==> src/rtl/pe_relay_pkg.sv <==
// pe_relay_pkg: shared definitions for the pe_relay block.
//   - Default channel widths and buffer depth used as parameter defaults.
//   - lvl_w(): width of an occupancy counter able to hold 0..depth.
package pe_relay_pkg;

  localparam int WEST_WIDTH_DEF  = 134;
  localparam int NORTH_WIDTH_DEF = 130;
  localparam int SOUTH_WIDTH_DEF = 164;
  localparam int EAST_WIDTH_DEF  = 130;
  localparam int DEPTH_DEF       = 4;

  // Occupancy runs 0..depth inclusive, hence depth+1 states.
  function automatic int lvl_w(input int depth);
    return $clog2(depth + 1);
  endfunction

endpackage

==> src/rtl/pe_relay_fifo.sv <==
// pe_relay_fifo: one buffered relay channel (synchronous FIFO).
// Ports:
//   clk, reset       - clock; asynchronous active-low reset
//   ap_start         - enables the output side (pops and out_valid)
//   flush            - synchronous clear of level and pointers
//   in_data/in_valid/in_ready    - write side handshake
//   out_data/out_valid/out_ready - read side handshake
//   level            - current occupancy
module pe_relay_fifo
  import pe_relay_pkg::*;
#(
  parameter int WIDTH = 8,
  parameter int DEPTH = DEPTH_DEF
) (
  input  logic                      clk,
  input  logic                      reset,
  input  logic                      ap_start,
  input  logic                      flush,
  input  logic [WIDTH-1:0]          in_data,
  input  logic                      in_valid,
  output logic                      in_ready,
  output logic [WIDTH-1:0]          out_data,
  output logic                      out_valid,
  input  logic                      out_ready,
  output logic [lvl_w(DEPTH)-1:0]   level
);

  localparam int PTR_W = $clog2(DEPTH);
  localparam int LVL_W = lvl_w(DEPTH);
  localparam logic [LVL_W-1:0] FULL_LVL = LVL_W'(DEPTH);

  logic [WIDTH-1:0] mem_q [DEPTH];
  logic [PTR_W-1:0] wr_ptr_q, wr_ptr_d;
  logic [PTR_W-1:0] rd_ptr_q, rd_ptr_d;
  logic [LVL_W-1:0] level_q, level_d;
  logic [WIDTH-1:0] last_q, last_d;
  logic             push, pop;

  // Ready depends only on stored occupancy and reset, never on out_ready.
  assign in_ready  = reset && (level_q != FULL_LVL);
  assign out_valid = ap_start && (level_q != '0);

  // Flush overrides any handshake in the same cycle.
  assign push = in_valid && in_ready && !flush;
  assign pop  = out_valid && out_ready && !flush;

  // When empty, present the most recently popped word (zero after reset).
  assign out_data = (level_q != '0) ? mem_q[rd_ptr_q] : last_q;
  assign level    = level_q;

  always_comb begin
    wr_ptr_d = wr_ptr_q;
    rd_ptr_d = rd_ptr_q;
    level_d  = level_q;
    last_d   = last_q;
    // DEPTH is a power of two, so plain increment wraps modulo DEPTH.
    if (push) wr_ptr_d = wr_ptr_q + PTR_W'(1);
    if (pop) begin
      rd_ptr_d = rd_ptr_q + PTR_W'(1);
      last_d   = mem_q[rd_ptr_q];
    end
    case ({push, pop})
      2'b10:   level_d = level_q + LVL_W'(1);
      2'b01:   level_d = level_q - LVL_W'(1);
      default: level_d = level_q;
    endcase
    if (flush) begin
      wr_ptr_d = '0;
      rd_ptr_d = '0;
      level_d  = '0;
    end
  end

  always_ff @(posedge clk or negedge reset) begin
    if (!reset) begin
      wr_ptr_q <= '0;
      rd_ptr_q <= '0;
      level_q  <= '0;
      last_q   <= '0;
    end else begin
      wr_ptr_q <= wr_ptr_d;
      rd_ptr_q <= rd_ptr_d;
      level_q  <= level_d;
      last_q   <= last_d;
    end
  end

  // Storage needs no reset: it is only observed while level is non-zero.
  always_ff @(posedge clk) begin
    if (push) mem_q[wr_ptr_q] <= in_data;
  end

endmodule

==> src/rtl/pe_relay.sv <==
// pe_relay: four independent buffered channels (west, north, south, east).
// Each in_from_D stream is relayed in order to out_to_D through its own FIFO.
// Ports:
//   clk, reset (async, active-low), ap_start (output-side enable), flush
//   per D: in_from_D / _valid / _ready, out_to_D / _valid / _ready, D_level
module pe_relay
  import pe_relay_pkg::*;
#(
  parameter int WEST_WIDTH  = WEST_WIDTH_DEF,
  parameter int NORTH_WIDTH = NORTH_WIDTH_DEF,
  parameter int SOUTH_WIDTH = SOUTH_WIDTH_DEF,
  parameter int EAST_WIDTH  = EAST_WIDTH_DEF,
  parameter int DEPTH       = DEPTH_DEF
) (
  input  logic                     clk,
  input  logic                     reset,
  input  logic                     ap_start,
  input  logic                     flush,
  input  logic [WEST_WIDTH-1:0]    in_from_west,
  input  logic                     in_from_west_valid,
  output logic                     in_from_west_ready,
  output logic [WEST_WIDTH-1:0]    out_to_west,
  output logic                     out_to_west_valid,
  input  logic                     out_to_west_ready,
  output logic [lvl_w(DEPTH)-1:0]  west_level,
  input  logic [NORTH_WIDTH-1:0]   in_from_north,
  input  logic                     in_from_north_valid,
  output logic                     in_from_north_ready,
  output logic [NORTH_WIDTH-1:0]   out_to_north,
  output logic                     out_to_north_valid,
  input  logic                     out_to_north_ready,
  output logic [lvl_w(DEPTH)-1:0]  north_level,
  input  logic [SOUTH_WIDTH-1:0]   in_from_south,
  input  logic                     in_from_south_valid,
  output logic                     in_from_south_ready,
  output logic [SOUTH_WIDTH-1:0]   out_to_south,
  output logic                     out_to_south_valid,
  input  logic                     out_to_south_ready,
  output logic [lvl_w(DEPTH)-1:0]  south_level,
  input  logic [EAST_WIDTH-1:0]    in_from_east,
  input  logic                     in_from_east_valid,
  output logic                     in_from_east_ready,
  output logic [EAST_WIDTH-1:0]    out_to_east,
  output logic                     out_to_east_valid,
  input  logic                     out_to_east_ready,
  output logic [lvl_w(DEPTH)-1:0]  east_level
);

  pe_relay_fifo #(.WIDTH(WEST_WIDTH), .DEPTH(DEPTH)) u_west (
    .clk(clk), .reset(reset), .ap_start(ap_start), .flush(flush),
    .in_data(in_from_west), .in_valid(in_from_west_valid), .in_ready(in_from_west_ready),
    .out_data(out_to_west), .out_valid(out_to_west_valid), .out_ready(out_to_west_ready),
    .level(west_level)
  );

  pe_relay_fifo #(.WIDTH(NORTH_WIDTH), .DEPTH(DEPTH)) u_north (
    .clk(clk), .reset(reset), .ap_start(ap_start), .flush(flush),
    .in_data(in_from_north), .in_valid(in_from_north_valid), .in_ready(in_from_north_ready),
    .out_data(out_to_north), .out_valid(out_to_north_valid), .out_ready(out_to_north_ready),
    .level(north_level)
  );

  pe_relay_fifo #(.WIDTH(SOUTH_WIDTH), .DEPTH(DEPTH)) u_south (
    .clk(clk), .reset(reset), .ap_start(ap_start), .flush(flush),
    .in_data(in_from_south), .in_valid(in_from_south_valid), .in_ready(in_from_south_ready),
    .out_data(out_to_south), .out_valid(out_to_south_valid), .out_ready(out_to_south_ready),
    .level(south_level)
  );

  pe_relay_fifo #(.WIDTH(EAST_WIDTH), .DEPTH(DEPTH)) u_east (
    .clk(clk), .reset(reset), .ap_start(ap_start), .flush(flush),
    .in_data(in_from_east), .in_valid(in_from_east_valid), .in_ready(in_from_east_ready),
    .out_data(out_to_east), .out_valid(out_to_east_valid), .out_ready(out_to_east_ready),
    .level(east_level)
  );

endmodule

==> config.mk <==
export PLATFORM = ihp-sg13g2
export DESIGN_NAME = pe_relay
export DESIGN_NICKNAME = d
export VERILOG_FILES = /design/src/rtl/pe_relay_pkg.sv /design/src/rtl/pe_relay_fifo.sv /design/src/rtl/pe_relay.sv
export SDC_FILE = /design/constraint.sdc
export NUM_CORES = 2
export LEC_CHECK = 0
export BUFFER_PORTS_ARGS = -buffer_cell sg13g2_buf_2
export CELL_PAD_IN_SITES_DETAIL_PLACEMENT = 1
export CELL_PAD_IN_SITES_GLOBAL_PLACEMENT = 1
export CORE_MARGIN = 24
export CORE_UTILIZATION = 52
export CTS_CLUSTER_SIZE = 4
export DETAILED_ROUTE_END_ITERATION = 8
export PLACE_DENSITY = 0.89
export SETUP_SLACK_MARGIN = 0.4
export SYNTH_ARGS = -nofsm -noshare
export SYNTH_HDL_FRONTEND = slang
export SYNTH_SLANG_ARGS = --single-unit
==> constraint.sdc <==
create_clock -name clk -period 1.6 [get_ports clk]
set_clock_uncertainty 0.1 [all_clocks]
set_input_delay 0.32 -clock clk [delete_from_list [all_inputs] [get_ports clk]]
set_output_delay 0.32 -clock clk [all_outputs]
set_load 0.005 [all_outputs]
======== Word level (Yosys, flattened, before mapping) ========
Memories as Yosys holds them, arrays and structs flattened.
Cells that the tools add are included.
storage, ports and cells
  memories ................................ 4
  output and inout port bits .............. 578
  logic and storage cells ................. 125
  register bits ........................... 586
  bits of input ports ..................... 570
  bits in writable memories ............... 2232
memory list
  name           words  width  read ports  clocked after memory_dff  write ports  RTL line             source
  u_south.mem_q  4      164    1           0                         1            pe_relay_fifo.sv:32  logic [WIDTH-1:0] mem_q [DEPTH];
  u_west.mem_q   4      134    1           0                         1            pe_relay_fifo.sv:32
  u_east.mem_q   4      130    1           0                         1            pe_relay_fifo.sv:32
  u_north.mem_q  4      130    1           0                         1            pe_relay_fifo.sv:32
operators by class
  reductions and logical operators ........ 41
  multiplexer cells ....................... 36
  equality and inequality tests ........... 12
  add/sub/neg operators ................... 16
operators by type and width
  kind                   number
  $mux W130              2
  $mux W164              1
  $mux W134              1
  $mux W2                16
  $logic_and A1 B1 Y1    24
  $pmux W3 S2            4
  $reduce_bool A3 Y1     8
  $add A2 B1 Y2 const B  8
  $reduce_bool A2 Y1     8
  $add A3 B1 Y3 const B  4
  $mux W3                4
  $ne A3 B3 Y1 const B   4
  $sub A3 B1 Y3 const B  4
  $eq A2 B1 Y1 const B   4
  $eq A2 B2 Y1 const B   4
  $mux W1                8
  $logic_not A1 Y1       1

======== Depth between registers and ports, before layout ========
  depth in word-level cells ............... 7
  mapped depth ............................ 9
  gate-level depth less buffers ........... 4

======== Cells and area by module ========
From an unflattened synthesis, not the netlist that was laid out.
unflattened totals
  cell total of the unflattened synthesis .. 7479
  area total of the unflattened synthesis .. 231548.3 um^2
by module, submodules not included
  module                    sequential area each (um^2)  area each (um^2)  times used  cells an instance
  pe_relay_fifo at u_south  40513.7                      68148.9           1           2186
  pe_relay_fifo at u_west   33165.4                      55341.0           1           1798
  pe_relay_fifo at u_east   32185.6                      54348.5           1           1749
  pe_relay_fifo at u_north  32185.6                      53709.9           1           1746

======== Least setup slack after synthesis ========
OpenSTA, ideal clock, no wires.
  path kind ............................... reg-to-output
  from .................................... register u_west.rd_ptr_q[0]
  to ...................................... output out_to_west[15]
  path buffers ............................ 2
  arrival ................................. 1.016 ns
  slack ................................... 0.164 ns
  cell stages (with the launch flop) ...... 5
  cell sequence ........................... dfrbpq_1 > buf_2 > buf_1 > mux4_1 > mux2_1
on the way
  cells in the longest elaborated chain, start to end .. 2
RTL lines
  what                      RTL line             source
  start: declaration        pe_relay_fifo.sv:34  logic [PTR_W-1:0] rd_ptr_q, rd_ptr_d;
  start signal: assignment  pe_relay_fifo.sv:82  rd_ptr_q <= rd_ptr_d;
  $mem_v2 Z4 W134           -
  $mux W134                 pe_relay_fifo.sv:48  assign out_data = (level_q != '0) ? mem_q[rd_ptr_q] : last_q;
  end: declaration          pe_relay.sv:22       output logic [WEST_WIDTH-1:0] out_to_west,
No other way between the ends.

======== Worst setup path in the final report ========
  from .................................... register u_south.rd_ptr_q[0]
  to ...................................... register u_south.last_q[43] (read register of u_south.mem_q)
on the way
  cells in the longest elaborated chain, start to end .. 1
RTL lines
  what                      RTL line             source
  start: declaration        pe_relay_fifo.sv:34
  start signal: assignment  pe_relay_fifo.sv:82
  $mem_v2 Z4 W164           -
  end: declaration          pe_relay_fifo.sv:36  logic [WIDTH-1:0] last_q, last_d;
No other way between the ends.
A chain may end at the register's enable or synchronous reset.

==> metrics.txt <==
# TYPE chip_impl_metric gauge
chip_impl_info{name="run_status",value="complete, but fails checks"} 1
chip_impl_info{name="failed_checks",value="fanout limit, setup timing"} 1
chip_impl_metric{name="postLayoutCellArea",unit="um^2"} 330000
chip_impl_metric{name="portBuffers",unit=""} 1147
chip_impl_metric{name="post-dp-hpwl",unit="mm"} 423
chip_impl_metric{name="taps",unit=""} 0
chip_impl_metric{name="layout.filler_cells",unit=""} 20700
chip_impl_metric{name="power_leakage",unit="nW"} 9720
chip_impl_metric{name="placement.cell_area",unit="um^2"} 267000
chip_impl_metric{name="gpl.final_weighted_congestion",unit=""} 0.584
chip_impl_metric{name="design.die.area",unit="um^2"} 520000
chip_impl_metric{name="post_synth.cell_area_avg",unit="um^2"} 29.4
chip_impl_metric{name="grt_util_all_layers",unit="%"} 19.9
chip_impl_metric{name="antenna_violations_before_repair",unit=""} 101
chip_impl_metric{name="number_of_max_capacitance_violations_reported",unit=""} 0
chip_impl_metric{name="ir_drop",unit="uV"} 18500
chip_impl_info{name="tritoncts_clock_tree",value="built"} 1
chip_impl_metric{name="fraction_of_layout_cells_with_a_size_suffix_above_1",unit="%"} 23.6
chip_impl_metric{name="ant_nets",unit=""} 0
chip_impl_info{name="end_of_the_worst_hold_path",value="u_north.mem_q[0][51]"} 1
chip_impl_metric{name="worstPathMaxFanout",unit=""} 7
chip_impl_info{name="setup.worst_path.start_class",value="flop"} 1
chip_impl_metric{name="timing.critical_path.arrival",unit="ps"} 2610
chip_impl_metric{name="ys_seq_elements",unit=""} 2818
chip_impl_info{name="clock_root_buffer_master",value="sg13g2_buf_16"} 1
chip_impl_metric{name="detail_route.drc_violations",unit=""} 0
chip_impl_metric{name="grt_overflow_total",unit=""} 0
chip_impl_metric{name="cts_sinks",unit=""} 2818
chip_impl_metric{name="clk_transition_reported_paths",unit="ps"} 20
chip_impl_metric{name="seqCellArea",unit="um^2"} 138000
chip_impl_info{name="slowest_stage",value="sg13g2_mux4_1"} 1
chip_impl_metric{name="yosys_warning_total",unit=""} 1
chip_impl_info{name="worstHoldPathType",value="flop to flop"} 1
chip_impl_metric{name="first_global_vias",unit=""} 101000
chip_impl_metric{name="final_critical_path_setup_slack",unit="ps"} -715
chip_impl_metric{name="die_width",unit="um"} 721
chip_impl_metric{name="route.detailed.wl_per_inst",unit="um"} 74.7
chip_impl_info{name="critPathMostFrequentCell",value="sg13g2_buf_1"} 1
chip_impl_metric{name="ff2ff_path_depth",unit=""} 20
chip_impl_metric{name="pwr_density_cell",unit="nW/um^2"} 879
chip_impl_metric{name="finalMaxSlewViolations",unit=""} 0
chip_impl_metric{name="final_critical_path_time_including_i_o_delays_and_setup",unit="ps"} 2320
chip_impl_metric{name="final_hold_fails",unit=""} 0
chip_impl_metric{name="portion_of_the_clock_cycle_consumed_by_the_worst_path_in_the_final_layout",unit="%"} 145
chip_impl_metric{name="max_fanout_violation_count",unit=""} 1
chip_impl_metric{name="wirelength",unit="mm"} 1020
chip_impl_metric{name="total_via_count_after_detailed_routing",unit=""} 113000
chip_impl_metric{name="cts_buffer_depth",unit=""} 4
chip_impl_metric{name="multi_input_area",unit="um^2"} 84000
chip_impl_info{name="worstSetupEndpointType",value="flop"} 1
chip_impl_metric{name="numnets_final",unit=""} 14000
chip_impl_metric{name="yosysUniqueCellTypes",unit=""} 32
chip_impl_metric{name="cp.required",unit="ps"} 1890
chip_impl_info{name="timing.rr.start",value="u_south.rd_ptr_q[0]"} 1
chip_impl_metric{name="initial_core_util",unit="%"} 52.4
chip_impl_metric{name="insertion_delay",unit="ps"} 520
chip_impl_metric{name="h-tree-depth",unit=""} 7
chip_impl_info{name="cp_top_family",value="buffers and inverters"} 1
chip_impl_metric{name="io_pins",unit=""} 1148
chip_impl_info{name="worstReg2RegEnd",value="u_south.last_q[43]"} 1
chip_impl_metric{name="worst-r2r-setup-slack",unit="ps"} -720
chip_impl_metric{name="seq_area_frac_synth",unit="%"} 58.6
chip_impl_metric{name="grt_start_max_net_pins",unit=""} 17
chip_impl_metric{name="grt_pass1_wl",unit="mm"} 1130
chip_impl_metric{name="routed_via_density",unit=""} 8.32
chip_impl_metric{name="setup_viol",unit=""} 2748
chip_impl_metric{name="fp.dieH",unit="um"} 721
chip_impl_info{name="hold_start",value="u_north.mem_q[0][51]"} 1
chip_impl_info{name="crit_chain",value="buf_16 -> buf_8 -> buf_8 -> mux4_1 -> buf_1 -> buf_1 -> buf_1 -> buf_1 -> buf_1 -> buf_1 -> buf_1 -> buf_1 -> buf_1 -> buf_1 -> buf_1 -> buf_1 -> buf_1 -> buf_1 -> buf_1 -> mux2_1"} 1
chip_impl_metric{name="synthToLayoutAreaGrowth",unit="%"} 40.2
chip_impl_metric{name="fmax",unit="MHz"} 432
chip_impl_info{name="grt_setup_unrepaired",value="true"} 1
chip_impl_metric{name="maxSlewHeadroom",unit="%"} 82.9
chip_impl_metric{name="whs",unit="ps"} 217
chip_impl_metric{name="first_pass_iters",unit=""} 6
chip_impl_metric{name="area_inside_the_core_boundary",unit="um^2"} 450000
chip_impl_metric{name="timing.critical_path.buf_inv",unit=""} 18
chip_impl_metric{name="slowest_delay",unit="ps"} 290
chip_impl_metric{name="num_cts_buffers",unit=""} 850
chip_impl_info{name="path_class",value="flop to flop"} 1
chip_impl_metric{name="row_count",unit=""} 177
chip_impl_metric{name="netlist_instances",unit=""} 8020
chip_impl_metric{name="worst_hold_depth",unit=""} 1
chip_impl_metric{name="mappedNetlistArea",unit="um^2"} 236000
chip_impl_metric{name="max_slew.worst_pin.slew",unit="ps"} 430
chip_impl_metric{name="pre_cts_slack",unit="ps"} -532
chip_impl_metric{name="drt_iter0_drc",unit=""} 16400
==> cell usage in the layout (no fill, tap or decap), types with 3 or more instances in the layout <==
master / n
sg13g2_a21oi_1: 13
sg13g2_a21oi_2: 4
sg13g2_a221oi_1: 3
sg13g2_and2_1: 19
sg13g2_and3_1: 10
sg13g2_and4_1: 3
sg13g2_antennanp: 48
sg13g2_buf_1: 780
sg13g2_buf_16: 1158
sg13g2_buf_2: 1261
sg13g2_buf_4: 224
sg13g2_buf_8: 416
sg13g2_dfrbpq_1: 2799
sg13g2_dfrbpq_2: 19
sg13g2_dlygate4sd3_1: 567
sg13g2_inv_1: 4
sg13g2_mux2_1: 3246
sg13g2_mux2_2: 106
sg13g2_mux4_1: 558
sg13g2_nand2_1: 7
sg13g2_nand2b_1: 5
sg13g2_nand3_1: 4
sg13g2_nand3b_1: 13
sg13g2_nand4_1: 5
sg13g2_nor2_1: 26
sg13g2_nor2_2: 3
sg13g2_nor2b_1: 7
sg13g2_nor3_1: 3
sg13g2_nor4_1: 11
sg13g2_o21ai_1: 7
sg13g2_or3_1: 4
sg13g2_tiehi: 2232
sg13g2_xnor2_1: 8
sg13g2_xor2_1: 4
==> state kept, by name, indices dropped and copies added (netlist names), 130 cells and up <==
register	cells
u_east.last_q	130
u_east.mem_q	520
u_north.last_q	130
u_north.mem_q	520
u_south.last_q	164
u_south.mem_q	656
u_west.last_q	134
u_west.mem_q	536
==> worst register-to-register path, stage by stage, from the launching register on <==
cell             delay (ps)
sg13g2_dfrbpq_2         230
sg13g2_buf_16           120
sg13g2_buf_8            110
sg13g2_buf_8             90
sg13g2_mux4_1           300
sg13g2_buf_1            110
sg13g2_buf_1             80
sg13g2_buf_1             60
sg13g2_buf_1             60
sg13g2_buf_1             70
sg13g2_buf_1             70
sg13g2_buf_1             70
sg13g2_buf_1             90
sg13g2_buf_1             80
sg13g2_buf_1             70
sg13g2_buf_1             70
sg13g2_buf_1             70
sg13g2_buf_1             70
sg13g2_buf_1             70
sg13g2_buf_1             70
sg13g2_mux2_1           150
==> through the flow <==
step	total power, mW	setup TNS (ps)	std cells	utilization, %
6_report	290	-766040	13600	73.4
5_1_grt	293	-885060	13600	73.4
4_1_cts	272	-386050	13200	72.2
3_5_place_dp	152	-679780	11500	59.3
3_3_place_gp	150	-575530	11500	59.3
2_1_floorplan	139	0	10300	-
==> layout make-up <==
cell class,instances,share of cell area (%)
Antenna cell,48,0.0791
Sequential cell,2818,41.8
Clock buffer,918,12.5
Clock inverter,1,0.00220
Tie cell,2232,4.90
Inverter,4,0.00659
Timing Repair Buffer,3488,15.3
Multi-Input combinational cell,4074,25.4
==> synthesized netlist by cell type (all sizes together) <==
cell | count | area (um^2)
a21oi | 17 | 176
a221oi | 3 | 43.5
and2 | 20 | 181
and3 | 10 | 127
and4 | 3 | 43.5
buf | 1123 | 13900
dfrbpq | 2818 | 138000
inv | 4 | 21.8
mux2 | 3352 | 60800
mux4 | 558 | 21300
nand2 | 8 | 58.1
nand2b | 5 | 45.4
nand3 | 4 | 36.3
nand3b | 13 | 165
nand4 | 5 | 54.4
nor2 | 29 | 221
nor2b | 8 | 72.6
nor3 | 4 | 43.5
nor4 | 11 | 120
o21ai | 7 | 63.5
or2 | 1 | 9.07
or3 | 4 | 50.8
tiehi | 1 | 7.26
xnor2 | 8 | 116
xor2 | 4 | 58.1
==> layer usage <==
metal / vias up / wire [um] / global-route usage [%]
Metal5: - / 4890 / 0.129
Metal4: 427 / 177000 / 4.02
Metal3: 12300 / 345000 / 25.8
Metal2: 59500 / 489000 / 52.7
Metal1: 40800 / - / -
==> report_power, final <==
part           total, mW  internal [mW]  switching (mW)
registers            126            116            10.1
logic               42.3           21.2            21.2
clock network        122           82.8            39.1
==> cells by family after synthesis <==
logic type / share of synthesized area [%]
buf+inv: 5.92
compound gates: 0.120
flops: 58.6
mux: 34.8
other cells: 0.00308
simple gates: 0.521
xor+xnor: 0.0739
==> worst max-delay path by stage <==
stage	cells past startpoint	slack [ps]	to	startpoint
after floorplan	5	200	out_to_south[105]	u_south.rd_ptr_q[0]
after detailed placement	11	-530	u_west.mem_q[2][45]	reset
after CTS	7	-710	out_to_south[62]	u_south.rd_ptr_q[0]
final	20	-720	u_south.last_q[43]	u_south.rd_ptr_q[0]
after global routing	7	-900	out_to_north[71]	u_north.rd_ptr_q[0]
after global placement	9	-460	u_west.mem_q[0][53]	reset
==> what timing repair did <==
item | 4_1_cts | 5_1_grt
pin swaps | 3 | 2
setup buffers | 254 | 295
hold buffers | 567 | 0
resized for setup | 488 | 276
hold endpoints to repair | 2248 | 0
endpoints found under the setup margin | 3375 | 3478
No activity file was read; power rests on OpenSTA's default activity.
